## src/rtl/spart_echo_ctrl.sv

```systemverilog
// Bus-side sequencer for the SPART: programs the baud divisor, then echoes received
// bytes back to the transmitter through a small FIFO, one registered bus op at a time.
module spart_echo_ctrl #(
    parameter int unsigned DEPTH     = 4,
    parameter int unsigned DIV_4800  = 650,
    parameter int unsigned DIV_9600  = 325,
    parameter int unsigned DIV_19200 = 162,
    parameter int unsigned DIV_38400 = 80
) (
    input  logic                     clk,
    input  logic                     rst,
    input  logic [1:0]               br_cfg,
    input  logic                     rda,
    input  logic                     tbr,
    input  logic [7:0]               dbus_in,
    output logic                     iocs,
    output logic                     iorw,
    output logic [1:0]               ioaddr,
    output logic [7:0]               dbus_out,
    output logic                     dbus_oe,
    output logic                     cfg_done,
    output logic [$clog2(DEPTH):0]   fifo_count
);

    localparam int unsigned AW = $clog2(DEPTH);
    localparam int unsigned CW = AW + 1;
    localparam logic [CW-1:0] FULL = CW'(DEPTH);

    typedef enum logic [2:0] {
        S_CFG_LO, S_GAP0, S_CFG_HI, S_GAP, S_IDLE, S_RD, S_WR
    } state_t;

    typedef enum logic { RR_READ, RR_WRITE } rr_t;

    state_t          state_q, state_d;
    rr_t             rr_q, rr_d;
    logic [1:0]      br_q, br_d;
    logic            cfg_done_q, cfg_done_d;
    logic            iocs_q, iocs_d;
    logic            iorw_q, iorw_d;
    logic [1:0]      ioaddr_q, ioaddr_d;
    logic [7:0]      dbus_out_q, dbus_out_d;
    logic            dbus_oe_q, dbus_oe_d;
    logic [7:0]      mem_q [DEPTH];
    logic [7:0]      mem_d [DEPTH];
    logic [AW-1:0]   wr_ptr_q, wr_ptr_d;
    logic [AW-1:0]   rd_ptr_q, rd_ptr_d;
    logic [CW-1:0]   count_q, count_d;

    logic [15:0]     div;
    logic            push, pop, rd_ok, wr_ok;

    always_comb begin
        unique case (br_q)
            2'b00:   div = 16'(DIV_4800);
            2'b01:   div = 16'(DIV_9600);
            2'b10:   div = 16'(DIV_19200);
            default: div = 16'(DIV_38400);
        endcase
    end

    // Outputs lag the state by one edge, so a RD/WR strobe is on the bus while
    // the state is already GAP; FIFO push/pop therefore keys off the strobe itself.
    assign push  = iocs_q &  iorw_q & (ioaddr_q == 2'b00);
    assign pop   = iocs_q & ~iorw_q & (ioaddr_q == 2'b00);
    assign rd_ok = rda & (count_q < FULL);
    assign wr_ok = tbr & (count_q != '0);

    always_ff @(posedge clk) begin
        if (rst) begin
            state_q    <= S_CFG_LO;
            rr_q       <= RR_READ;
            br_q       <= br_cfg;
            cfg_done_q <= 1'b0;
            iocs_q     <= 1'b0;
            iorw_q     <= 1'b1;
            ioaddr_q   <= 2'b00;
            dbus_out_q <= '0;
            dbus_oe_q  <= 1'b0;
            wr_ptr_q   <= '0;
            rd_ptr_q   <= '0;
            count_q    <= '0;
        end else begin
            state_q    <= state_d;
            rr_q       <= rr_d;
            br_q       <= br_d;
            cfg_done_q <= cfg_done_d;
            iocs_q     <= iocs_d;
            iorw_q     <= iorw_d;
            ioaddr_q   <= ioaddr_d;
            dbus_out_q <= dbus_out_d;
            dbus_oe_q  <= dbus_oe_d;
            wr_ptr_q   <= wr_ptr_d;
            rd_ptr_q   <= rd_ptr_d;
            count_q    <= count_d;
        end
    end

    always_ff @(posedge clk) begin
        mem_q <= mem_d;
    end

    always_comb begin
        state_d    = state_q;
        rr_d       = rr_q;
        br_d       = br_q;
        cfg_done_d = cfg_done_q;
        case (state_q)
            S_CFG_LO: state_d = S_GAP0;
            S_GAP0:   state_d = S_CFG_HI;
            S_CFG_HI: begin
                state_d    = S_GAP;
                cfg_done_d = 1'b1;
            end
            S_GAP:    state_d = S_IDLE;
            S_RD:     state_d = S_GAP;
            S_WR:     state_d = S_GAP;
            S_IDLE: begin
                if (br_cfg != br_q) begin
                    br_d       = br_cfg;
                    cfg_done_d = 1'b0;
                    state_d    = S_CFG_LO;
                end else if (rd_ok && wr_ok) begin
                    state_d = (rr_q == RR_READ) ? S_RD : S_WR;
                    rr_d    = (rr_q == RR_READ) ? RR_WRITE : RR_READ;
                end else if (rd_ok) begin
                    state_d = S_RD;
                end else if (wr_ok) begin
                    state_d = S_WR;
                end
            end
            default:  state_d = S_CFG_LO;
        endcase
    end

    always_comb begin
        iocs_d     = 1'b0;
        iorw_d     = 1'b1;
        ioaddr_d   = ioaddr_q;
        dbus_out_d = dbus_out_q;
        dbus_oe_d  = 1'b0;
        case (state_q)
            S_CFG_LO: begin
                iocs_d     = 1'b1;
                iorw_d     = 1'b0;
                ioaddr_d   = 2'b10;
                dbus_out_d = div[7:0];
                dbus_oe_d  = 1'b1;
            end
            S_CFG_HI: begin
                iocs_d     = 1'b1;
                iorw_d     = 1'b0;
                ioaddr_d   = 2'b11;
                dbus_out_d = div[15:8];
                dbus_oe_d  = 1'b1;
            end
            S_RD: begin
                iocs_d   = 1'b1;
                ioaddr_d = 2'b00;
            end
            S_WR: begin
                iocs_d     = 1'b1;
                iorw_d     = 1'b0;
                ioaddr_d   = 2'b00;
                dbus_out_d = mem_q[rd_ptr_q];
                dbus_oe_d  = 1'b1;
            end
            default: ;
        endcase
    end

    always_comb begin
        mem_d    = mem_q;
        wr_ptr_d = wr_ptr_q;
        rd_ptr_d = rd_ptr_q;
        count_d  = count_q;
        if (push) begin
            mem_d[wr_ptr_q] = dbus_in;
            wr_ptr_d        = wr_ptr_q + AW'(1);
            count_d         = count_q + CW'(1);
        end else if (pop) begin
            rd_ptr_d = rd_ptr_q + AW'(1);
            count_d  = count_q - CW'(1);
        end
    end

    assign iocs       = iocs_q;
    assign iorw       = iorw_q;
    assign ioaddr     = ioaddr_q;
    assign dbus_out   = dbus_out_q;
    assign dbus_oe    = dbus_oe_q;
    assign cfg_done   = cfg_done_q;
    assign fifo_count = count_q;

endmodule

```

## config.mk

```make
export PLATFORM = asap7
export DESIGN_NAME = spart_echo_ctrl
export DESIGN_NICKNAME = d
export VERILOG_FILES = /design/src/rtl/spart_echo_ctrl.sv
export SDC_FILE = /design/constraint.sdc
export NUM_CORES = 1
export LEC_CHECK = 0
export BUFFER_PORTS_ARGS = -buffer_cell BUFx2_ASAP7_75t_R
export CORE_ASPECT_RATIO = 0.7
export CORE_MARGIN = 1
export CORE_UTILIZATION = 45
export CORNER = TC
export CTS_CLUSTER_SIZE = 14
export DETAILED_ROUTE_END_ITERATION = 8
export GPL_ROUTABILITY_DRIVEN = 0
export PLACE_DENSITY = 0.77
export REMOVE_ABC_BUFFERS = 1
export SLEW_MARGIN = 5
export SYNTH_ARGS = -nofsm -noshare
export SYNTH_HDL_FRONTEND = slang
export SYNTH_SLANG_ARGS = --single-unit
```

## constraint.sdc

```tcl
# times in ps, capacitances in fF
create_clock -name clk -period 340 [get_ports clk]
set_input_delay 34 -clock clk [delete_from_list [all_inputs] [get_ports clk]]
set_output_delay 34 -clock clk [all_outputs]
set_load 1 [all_outputs]
```

# --- Word level (Yosys, flattened, before mapping) ---
# Cells that the tools add are included.
word_totals:
  latchBits: 0
  romBits: 0
  memories: 0
  regBits: 59
  in_bits: 14
  ramBits: 0
classes:
  n_mux: 26
  bitwise: 11
  multipliers: 0
  n_addsub: 4
  n_eq_ne: 11
  n_shift: 0
  n_div: 0
  n_reduce_logical: 20
  magnitude_cmp: 4
ops:
  columns: ["operator", "count"]
  rows:
  - ["32-bit bitwise mux", 1]
  - ["10-bit one-hot mux with 3 select lines", 1]
  - ["8-bit two-way mux", 3]
  - ["8-bit one-hot mux with 3 select lines", 1]
  - ["3-bit two-way mux", 6]
  - ["8-bit binary-select mux with 2-bit select", 1]
  - ["8-bit demux with 2-bit select", 1]
  - ["3-bit one-hot mux with 5 select lines", 1]
  - ["3-bit == test (second input constant)", 3]
  - ["3-bit nonzero test", 3]
  - ["2-bit two-way mux", 4]
  - ["2-bit nonzero test", 4]
  - ["1-bit bitwise AND", 6]
  - ["3-bit by 2-bit == test with 1-bit output (second input constant)", 2]
  - ["3-bit >= comparator (second input constant)", 2]
  - ["2-bit NOT with 3-bit output", 2]
  - ["2-bit one-hot mux with 3 select lines", 1]
  - ["2-bit AND reduction", 3]
  - ["3-bit OR reduction", 2]
  - ["1-bit two-way mux", 5]
  - ["5-bit inequality test (second input constant)", 1]
  - ["2-bit by 1-bit adder with 2-bit output (second input constant)", 2]
  - ["2-bit logical NOT", 2]
  - ["4-bit OR reduction", 1]
  - ["other kinds (15)", 18]

# --- Logic depth before layout (Yosys ltp) ---
# Gate-level depths: netlist (run 1).
depth:
  depth_word: 7
  depth_mapped: 7
  ltp_nobuf: 4

# --- Least setup slack after synthesis (run 1) ---
# Ideal clock, no wire load.
synth_path:
  kind: "register to register"
  startpoint: "register ioaddr_q[0] (netlist: ioaddr[0])"
  endpoint: "register mem_q[14] (netlist name)"
  required_time_ps: 322.5
  setup_slack_ps: 114.1
  path_stages_with_launch: 7
  period_less_slack_ps: 225.9
  setup_time_ps: 17.5
  t_arrival_ps: 208.4
  path_cell_list: "DFFHQNx1 -> NAND2x1 -> OR5x1 -> BUFx6f -> BUFx6f -> NAND2x1 -> OA21x2"
synth_between:
  elab_chain_len: 2
synth_lines:
  columns: ["element", "line", "source"]
  rows:
  - ["start, declared", "41", "logic [1:0] ioaddr_q, ioaddr_d;"]
  - ["start signal, assigned", "90", "ioaddr_q <= ioaddr_d;"]
  - ["2-bit logical NOT", "64", "assign push = iocs_q & iorw_q & (ioaddr_q == 2'b00);"]
  - ["1-bit bitwise AND", "64", null]
  - ["end signal, assigned", "100", "mem_q <= mem_d;"]
  - ["end, declared", "44", "logic [7:0] mem_q [DEPTH];"]
# Every way passes these cells.
# A chain may end at the register's enable or synchronous reset.

# --- Final worst setup path (run 1) ---
layout_path:
  startpoint: "register ioaddr_q[0] (netlist: ioaddr[0])"
  endpoint: "register mem_q[12] (netlist name)"
# The elaborated chain is that of the path after synthesis.

==> results.yml, run 1 <==
run_status:
  status: "complete, no violations"
power_and_ir_drop:
  comb_power_share_pct: 24.2
  p_leak_uw: 0.0417
  seqPwrFrac_pct: 49.4
  clock_power_share_pct: 26.4
  power.total_uw: 604
  sw_frac_of_total_pct: 27.7
  power_switching_uw: 168
  peakVddDrop_mv: 2.73
  p_per_area_nw_per_um2: 12600
  p_int_uw: 437
cts:
  root_buffer: "BUFx4"
  clock_tree.buffer_depth: 2
  h-tree-depth: 3
  cts_buffers: 9
  clk_latency_ps: 62
  clk_pin_slew_worst_paths_ps: 20
  cts_tree: "done"
  ctsResizeCount: 0
  cts.sink_count: 59
synthesis:
  synth_top_flop_cell: "DFFHQNx1"
  syn_area_um2: 43.4
  async_reset_ff_share_pct: 0
  synth_top_area_cell: "DFFHQNx1"
  yosysUniqueCellTypes: 34
  ys_seq_area_share_pct: 39.7
  avgSynthCellArea_um2: 0.128
  yosysWarnings: 1
  yosysTopAreaCellShare_pct: 39.7
  synth.area.top_cells: "DFFHQNx1 40%, OA21x2 7.8%, NAND2x1 6.9%, AO21x1 5.4%, OA211x2 5.1%"
  ys_ff_latch: 59
  syn-instance-count: 339
timing:
  hold_ws_ps: 5.82
  layout_min_cycle_time_ps: 264
  tightest_slew_ps: 148
  finalHoldViolations: 0
  timing.final.crit_share_pct: 77.6
  finalSetupViolCount: 0
  rsz0062_at_grt: "no"
  finalMaxSlewViolations: 0
  slew_headroom_pct: 53.6
  finClkSkew_ps: 4.17
  max_clock_freq_ghz: 3.79
  tns_ps: 0
critical_path:
  end_kind: "register"
  startpoint_type: "register"
  worst-path-max-fanout: 16
  arrival_ps: 314
  worstSetupPathType: "register to register"
  critPathRequiredTime_ps: 390
route:
  wl_m2_um: 341
  wl_um: 779
  route.detailed.drc: 0
  drt_pass1_iterations: 3
  ant_nets: 0
  wl_m4_um: 79
  routedWlPerCell_um: 1.78
  vias: 2980
  wl_m3_um: 337
  vias_per_cell: 6.82
  drtIter0Drc: 49
placement:
  dp_hpwl_um: 562
  port_buffers: 30
global_routing:
  grt_max_degree: 18
  grt.total_usage_pct: 7.32
  grt_pass1_wl_um: 1290
  grt_overflow_total: 0
  grt_pass1_vias: 2831
final_layout:
  diodes: 0
  area_growth_syn_to_layout_pct: 10.2
  nets: 386
  drive_gt1_share_pct: 38.2
  utilization_pct: 50.6
die:
  start_util_pct: 45.9
  die-area_um2: 140
  die_w_um: 13.7
  rows: 30
  ios: 31
  core-area_um2: 94.5
  die_y_um: 10.2
worst_hold_path:
  hold_class: "primary input to register"
job:
  maxCapViolCount: 0
[path summary, 6_finish.rpt]
path,start,slack [ps],endpoint,cells after the start
setup / recovery,ioaddr[0]$_SDFFE_PP0P_,76,mem_q[12]$_DFFE_PP_,4
hold / removal,rst,6,state_q[2]$_SDFFE_PP0P_,2
setup reg to reg,ioaddr[0]$_SDFFE_PP0P_,76,mem_q[12]$_DFFE_PP_,4
hold reg to reg,cfg_done$_SDFFE_PP0P_,64,cfg_done$_SDFFE_PP0P_,1
[cell type report]
class	count	area (um^2)
Sequential cell	59	17.2
Tap cell	60	1.75
Multi-Input combinational cell	210	21.6
Clock buffer	13	1.52
Clock inverter	3	0.219
Fill cell	460	46.7
Timing Repair Buffer	45	3.35
Inverter	47	2.16
[kinds of logic after synthesis]
family,synth area share [%]
simple gates,21.8
buf+inv,10.5
flops,39.7
compound gates,25.7
xor+xnor,2.29
[routing by layer]
layer / track usage [%] / vias to the layer above / share of wire, %
M1: - / 1196 / -
M2: 17.3 / 1603 / 44
M4: 3.54 / 23 / 10
M7: 0 / - / 0
M6: 0 / 0 / 0
M5: 2.12 / 0 / 2.4
M3: 12.9 / 158 / 43
[critical path, cell delays in order (launching register included)]
cell	delay, ps
DFFHQNx1	72
NAND2x1	17
OR5x1	103
NAND2x1	29
OA21x2	26
[synthesized netlist by cell type, types with 2 or more instances]
master and instances:
AOI211x1 7, XNOR2x2 2, OR5x1 3, XNOR2x1 2, AO21x1 27, AND3x1 13
BUFx4f 2, OA21x2 33, OR2x2 6, BUFx2 9, INVx1 42, OR3x1 19
XOR2x2 2, INVx2 3, OAI21x1 9, AND2x2 10, NOR2x1 8, AOI21x1 6
DFFHQNx1 59, INVx3 2, OA211x2 19, NAND2x1 34, BUFx6f 5, AO32x1 2
BUFx3 6
[power by group through the flow]
stage / Clock (uW) / Combinational (uW) / Sequential, uW
final: 159 / 146 / 299
after global routing: 167 / 154 / 301
after CTS: 161 / 146 / 299
after detailed placement: 0 / 144 / 307
after global placement: 0 / 142 / 307
after floorplan: 0 / 121 / 304
[flip-flops by register name (all words and copies together), names as in the netlist, 2 cells and up]
signal and count:
dbus_out 8, ioaddr 2, wr_ptr_q 2, br_q 2, mem_q 32, state_q 3
rd_ptr_q 2, fifo_count 3
[placed cells by master, fill, tap and decap left out]
cell	netlist	layout
AND5x2	1	1
OR5x1	3	3
OAI21x1	9	9
OA21x2	33	33
NAND2x1	34	34
OA211x2	19	19
INVx1	42	42
BUFx3	6	5
XNOR2x1	2	2
AND3x2	1	1
DFFHQNx1	59	59
XOR2x2	2	2
NOR2x2	1	1
INVx3	2	5
BUFx10	0	2
AND2x4	1	1
AND3x1	13	13
XNOR2x2	2	2
AO32x1	2	2
AND2x2	10	10
AOI211x1	7	7
BUFx4	0	9
NOR2x1	8	8
BUFx4f	2	1
OR3x1	19	19
OR4x2	1	1
INVx2	3	3
BUFx2	9	41
OR2x2	6	6
NOR3x1	1	1
AND5x1	1	1
AO21x1	27	27
AOI21x1	6	6
NAND2x2	1	1
[metrics by stage]
stage	instance area [um^2]	instances	worst slack (ps)
after floorplan	41.0	316	55.4
after global placement	45.3	411	81.5
after detailed placement	45.3	411	78.0
after CTS	47.8	437	79.1
after global routing	47.8	437	69.2
final	47.8	437	76.1
[what timing repair did]
action,CTS,global route
setup buffers,0,0
hold endpoints to repair,16,0
hold buffers,10,0
Note: power is estimated with default switching activity, not from simulation.
==> run 2, diff against run 1 <==
--- a/config.mk
+++ b/config.mk
@@ -13,7 +13,7 @@
 export CTS_CLUSTER_SIZE = 14
 export DETAILED_ROUTE_END_ITERATION = 8
 export GPL_ROUTABILITY_DRIVEN = 0
-export PLACE_DENSITY = 0.77
+export PLACE_DENSITY = 0.79
 export REMOVE_ABC_BUFFERS = 1
 export SLEW_MARGIN = 5
 export SYNTH_ARGS = -nofsm -noshare
==> constraint.sdc (replaced) <==
# times in ps, capacitances in fF
create_clock -name clk -period 240 [get_ports clk]
set_input_delay 24 -clock clk [delete_from_list [all_inputs] [get_ports clk]]
set_output_delay 24 -clock clk [all_outputs]
set_load 1 [all_outputs]
==> run 2 against run 1 <==
Worst hold slack lost 1.3 ps. Critical path depth stayed put. Combinational power rose by 54%. Critical path type unchanged. Largest cell class unchanged. Highest routed layer unchanged.
==> results.yml, run 2 (synthesis gave the netlist of run 1 again) <==
route:
  vias_per_cell: 6.62
  route.detailed.drc: 0
  wl_um: 788
  routedWlPerCell_um: 1.74
  drt_pass1_iterations: 4
  vias: 3007
  ant_nets: 0
  drtIter0Drc: 38
critical_path:
  reg2reg_depth: 4
  r2r_end: "mem_q[1]$_DFFE_PP_"
  crit_start: "ioaddr[0]$_SDFFE_PP0P_"
  end_kind: "register"
  rr_startpoint: "ioaddr[0]$_SDFFE_PP0P_"
  r2r_slack_ps: 9
  startpoint_type: "register"
  critPathRequiredTime_ps: 297
  worst-path-max-fanout: 10
  arrival_ps: 288
  worstSetupPathType: "register to register"
timing:
  fin_ws_ps: 8.87
  finalHoldViolations: 0
  finClkSkew_ps: 3.26
  hold_ws_ps: 4.55
  layout_min_cycle_time_ps: 231
  timing.final.crit_share_pct: 96.3
  finalSetupViolCount: 0
  slew_headroom_pct: 71.3
  finalMaxSlewViolations: 0
  max_clock_freq_ghz: 4.33
  rsz0062_at_grt: "no"
  tightest_slew_ps: 91.8
final_layout:
  final_common_cell: "DFFHQNx1"
  drive_gt1_share_pct: 40.9
  largest_register: "mem_q"
  nets: 405
  area_growth_syn_to_layout_pct: 14.0
  largest_reg_flops: 32
  diodes: 0
  layout.cells.non_filler: 454
  utilization_pct: 52.3
  final_cell_mix: "59 x DFFHQNx1, 42 x INVx1, 41 x BUFx2, 34 x NAND2x1, 33 x OA21x2"
cts:
  clk_pin_slew_worst_paths_ps: 19
  root_buffer: "BUFx4"
  cts_buffers: 9
  clk_latency_ps: 61
  clock_tree.buffer_depth: 2
  cts_tree: "done"
  cts.sink_count: 59
  h-tree-depth: 3
  cts_setup_buffers: 0
die:
  die_y_um: 10.2
  rows: 30
  core-area_um2: 94.5
  start_util_pct: 45.9
  die-area_um2: 140
  ios: 31
  die_w_um: 13.7
power_and_ir_drop:
  p_leak_uw: 0.0446
  peakVddDrop_mv: 4.15
  comb_power_share_pct: 26.1
  power.total_uw: 860
  sw_frac_of_total_pct: 27.2
  power_switching_uw: 234
  clock_power_share_pct: 25.1
  p_per_area_nw_per_um2: 17400
  p_int_uw: 626
  seqPwrFrac_pct: 48.8
worst_hold_path:
  hold-path-cell-count: 3
  hold_class: "primary input to register"
  hold_path_end: "state_q[2]$_SDFFE_PP0P_"
  hp-start: "rst"
placement:
  port_buffers: 30
  post-place-cells: 430
  preCtsSetupSlack_ps: 12.1
  dp_hpwl_um: 578
global_routing:
  grt_pass1_wl_um: 1300
  grt_max_degree: 18
  grt_pass1_vias: 2834
  grt.total_usage_pct: 7.41
  grt_overflow_total: 0
run_status:
  status: "complete, no violations"
job:
  maxCapViolCount: 0
run 2: changes by cell type in the layout (fill, tap and decap cells not counted):
| cell | before | now |
|---|---|---|
| INVx3 | 5 | 3 |
| BUFx3 | 5 | 22 |
| BUFx6f | 0 | 2 |
run 2: layout make-up:
| class | instances | area, um^2 |
|---|---|---|
| Fill cell | 478 | 45.1 |
| Multi-Input combinational cell | 210 | 21.6 |
| Sequential cell | 59 | 17.2 |
| Timing Repair Buffer | 64 | 5.13 |
| Inverter | 47 | 2.16 |
| Tap cell | 60 | 1.75 |
| Clock buffer | 13 | 1.52 |
| Clock inverter | 1 | 0.0729 |
run 2: what timing repair did:
action                                 in CTS  in global routing
setup endpoints to repair                   0                  0
gates resized for setup                     0                  0
hold buffers                               10                  0
endpoints found under the hold margin      21                  0
run 2: power by group through the flow:
| stage | combinational, uW | sequential (uW) | clock (uW) |
|---|---|---|---|
| 2_1_floorplan | 171 | 431 | 0 |
| 3_3_place_gp | 218 | 430 | 0 |
| 3_5_place_dp | 221 | 431 | 0 |
| 4_1_cts | 225 | 419 | 218 |
| 5_1_grt | 236 | 423 | 229 |
| 6_report | 225 | 419 | 216 |
run 2: per-stage QoR:
step | instance area (um^2) | setup TNS [ps]
CTS | 49.4 | 0
global placement | 47.1 | 0
detailed placement | 47.1 | 0
finish | 49.4 | 0
global route | 49.4 | 0
floorplan | 41.0 | -882
run 2: worst max path at each step:
| stage | cells after the start | endpoint |
|---|---|---|
| 4_1_cts | 4 | mem_q[1]$_DFFE_PP_ |
| 3_5_place_dp | 4 | mem_q[6]$_DFFE_PP_ |
| 2_1_floorplan | 4 | mem_q[24]$_DFFE_PP_ |
| 6_report | 4 | mem_q[1]$_DFFE_PP_ |
| 3_3_place_gp | 4 | mem_q[1]$_DFFE_PP_ |
| 5_1_grt | 4 | mem_q[1]$_DFFE_PP_ |
run 2: metal layers:
| layer | GRT usage [%] | up-vias | wire length [um] | part of all wire (%) |
|---|---|---|---|---|
| M1 | - | 1232 | - | - |
| M2 | 17.4 | 1594 | 340 | 43 |
| M3 | 13.4 | 157 | 343 | 44 |
| M4 | 3.54 | 24 | 86 | 11 |
| M5 | 2.00 | 0 | 17 | 2.2 |
| M6 | 0 | 0 | 0 | 0 |
| M7 | 0 | - | 0 | 0 |
run 2: critical path: stages, from the launching register on:
cell and delay, ps:
DFFHQNx1 71, INVx2 20, OR5x1 77, OR3x1 40, OA21x2 18
==> run 3, diff against run 2 <==
--- a/config.mk
+++ b/config.mk
@@ -5,6 +5,7 @@
 export SDC_FILE = /design/constraint.sdc
 export NUM_CORES = 1
 export LEC_CHECK = 0
+export ABC_AREA = 1
 export BUFFER_PORTS_ARGS = -buffer_cell BUFx2_ASAP7_75t_R
 export CORE_ASPECT_RATIO = 0.7
 export CORE_MARGIN = 1
==> run 3 against run 2 <==
Non-clock buffer count down 8. Global-route usage about the same. Utilization up 0.12 points. Largest cell class unchanged. Sequential power rose by 6.0%. Sequential share of layout area shrank 0.082 points.
==> results.yml, run 3 <==
timing:
  layout_min_cycle_time_ps: 231
  finClkSkew_ps: 3.66
  finalMaxSlewViolations: 0
  max_clock_freq_ghz: 4.32
  timing.final.crit_share_pct: 96.3
  tightest_slew_ps: 120
  finalHoldViolations: 0
  finalSetupViolCount: 0
  hold_ws_ps: 3.86
  slew_headroom_pct: 62.5
  rsz0062_at_grt: "no"
final_layout:
  drive_gt1_share_pct: 29.2
  area_growth_syn_to_layout_pct: 14.9
  largest_reg_flops: 32
  final_cell_mix: "59 x DFFHQNx1, 48 x AO21x1, 46 x NAND2x1, 43 x INVx1, 42 x BUFx2"
  largest_register: "mem_q"
  nets: 410
  fillers: 478
  final_common_cell: "DFFHQNx1"
  diodes: 0
synthesis:
  yosysMostFrequentCell: "DFFHQNx1"
  synth_common_cells: "59 x DFFHQNx1, 48 x AO21x1, 46 x NAND2x1"
  syn-instance-count: 345
  syn_area_um2: 43.1
  yosysUniqueCellTypes: 22
  yosysWarnings: 1
  synth.area.top_cells: "DFFHQNx1 40%, AO21x1 9.7%, NAND2x1 9.3%, AOI21x1 7.0%, OA21x2 5.9%"
  yosysTopAreaCellShare_pct: 39.9
  ys_ff_latch: 59
  synth_top_flop_cell: "DFFHQNx1"
  avgSynthCellArea_um2: 0.125
  ys_seq_area_share_pct: 39.9
  synth_top_area_cell: "DFFHQNx1"
  async_reset_ff_share_pct: 0
route:
  drtIter0Drc: 75
  routedWlPerCell_um: 1.67
  drt_pass1_iterations: 3
  route.detailed.drc: 0
  ant_nets: 0
  vias_per_cell: 6.45
  wl_um: 772
  vias: 2972
global_routing:
  grt_overflow_total: 0
  grt_pass1_wl_um: 1300
  grt_max_degree: 19
  grt_pass1_vias: 2841
  grt.total_usage_pct: 7.42
critical_path:
  end_kind: "register"
  worstSetupPathType: "register to register"
  worst-path-max-fanout: 16
  startpoint_type: "register"
  arrival_ps: 280
  critPathRequiredTime_ps: 289
run_status:
  status: "complete, no violations"
cts:
  cts.sink_count: 59
  root_buffer: "BUFx4"
  cts_buffers: 9
  h-tree-depth: 3
  ctsResizeCount: 0
  cts_setup_buffers: 0
  cts_tree: "done"
  clk_latency_ps: 61
  clock_tree.buffer_depth: 2
  clk_pin_slew_worst_paths_ps: 20
die:
  core-area_um2: 94.5
  rows: 30
  die_y_um: 10.2
  start_util_pct: 45.6
  die_w_um: 13.7
  die-area_um2: 140
  ios: 31
job:
  maxCapViolCount: 0
placement:
  port_buffers: 30
  dp_hpwl_um: 596
worst_hold_path:
  hold_class: "primary input to register"
power_and_ir_drop:
  p_leak_uw: 0.0413
  peakVddDrop_mv: 4.09
  p_per_area_nw_per_um2: 18100
  power.total_uw: 897
run 3: worst paths after layout:
path / from / endpoint / slack [ps] / cells past startpoint
worst min register to register: cfg_done$_SDFFE_PP0P_ / cfg_done$_SDFFE_PP0P_ / 52 / 1
worst max register to register: ioaddr[0]$_SDFFE_PP0P_ / mem_q[29]$_DFFE_PP_ / 9 / 6
worst max-delay path: ioaddr[0]$_SDFFE_PP0P_ / mem_q[29]$_DFFE_PP_ / 9 / 6
worst min-delay path: br_cfg[0] / br_q[0]$_DFFE_PP_ / 4 / 4
run 3: cells by family after synthesis:
group / Yosys count / synth area share [%]
AOI/OAI and AO/OA: 118 / 27.8
and+or+nand+nor: 102 / 22.8
buffers and inverters: 62 / 8.05
DFF: 59 / 39.9
xor gates and xnor gates: 4 / 1.49
run 3: critical path, stage by stage (launching register included):
cell      delay (ps)
DFFHQNx1          62
NAND2x2           21
NOR2x2            15
NAND2x2           24
INVx4             16
NAND2x2           39
OA21x2            36
run 3: stage by stage:
stage,area (um^2),utilization [%],cells,setup TNS (ps),worst slack [ps]
global placement,47.1,49.8,435,0,14.4
detailed placement,47.1,49.8,435,0,9.68
floorplan,41.7,-,329,-1062,-47.5
CTS,49.5,52.4,461,0,10.8
global route,49.5,52.4,461,0,1.04
finish,49.5,52.4,461,0,8.77
run 3: final cells by class:
cell class	instances	area, um^2	share of cell area (%)
Sequential cell	59	17.2	34.7
Tap cell	60	1.75	3.53
Clock buffer	16	1.74	3.50
Multi-Input combinational cell	224	22.5	45.3
Inverter	46	2.08	4.21
Timing Repair Buffer	56	4.32	8.71
run 3: report_power, final:
| part | switching (uW) | total, uW | internal, uW |
|---|---|---|---|
| combinational | 111 | 229 | 118 |
| clock | 101 | 224 | 123 |
| sequential | 49.1 | 444 | 395 |
run 3: what timing repair did:
item | CTS | global route
setup endpoints to repair | 0 | 0
endpoints found under the hold margin | 21 | 0
hold buffers | 10 | 0
run 3: routing by layer:
metal,track usage [%],part of all wire [%],routed length (um),vias to the layer above
M7,0,0,0,-
M6,0,0,0,0
M5,2.68,3.1,24,0
M4,3.03,9.3,72,27
M3,13.1,44,340,166
M2,17.5,43,335,1548
M1,-,-,-,1231
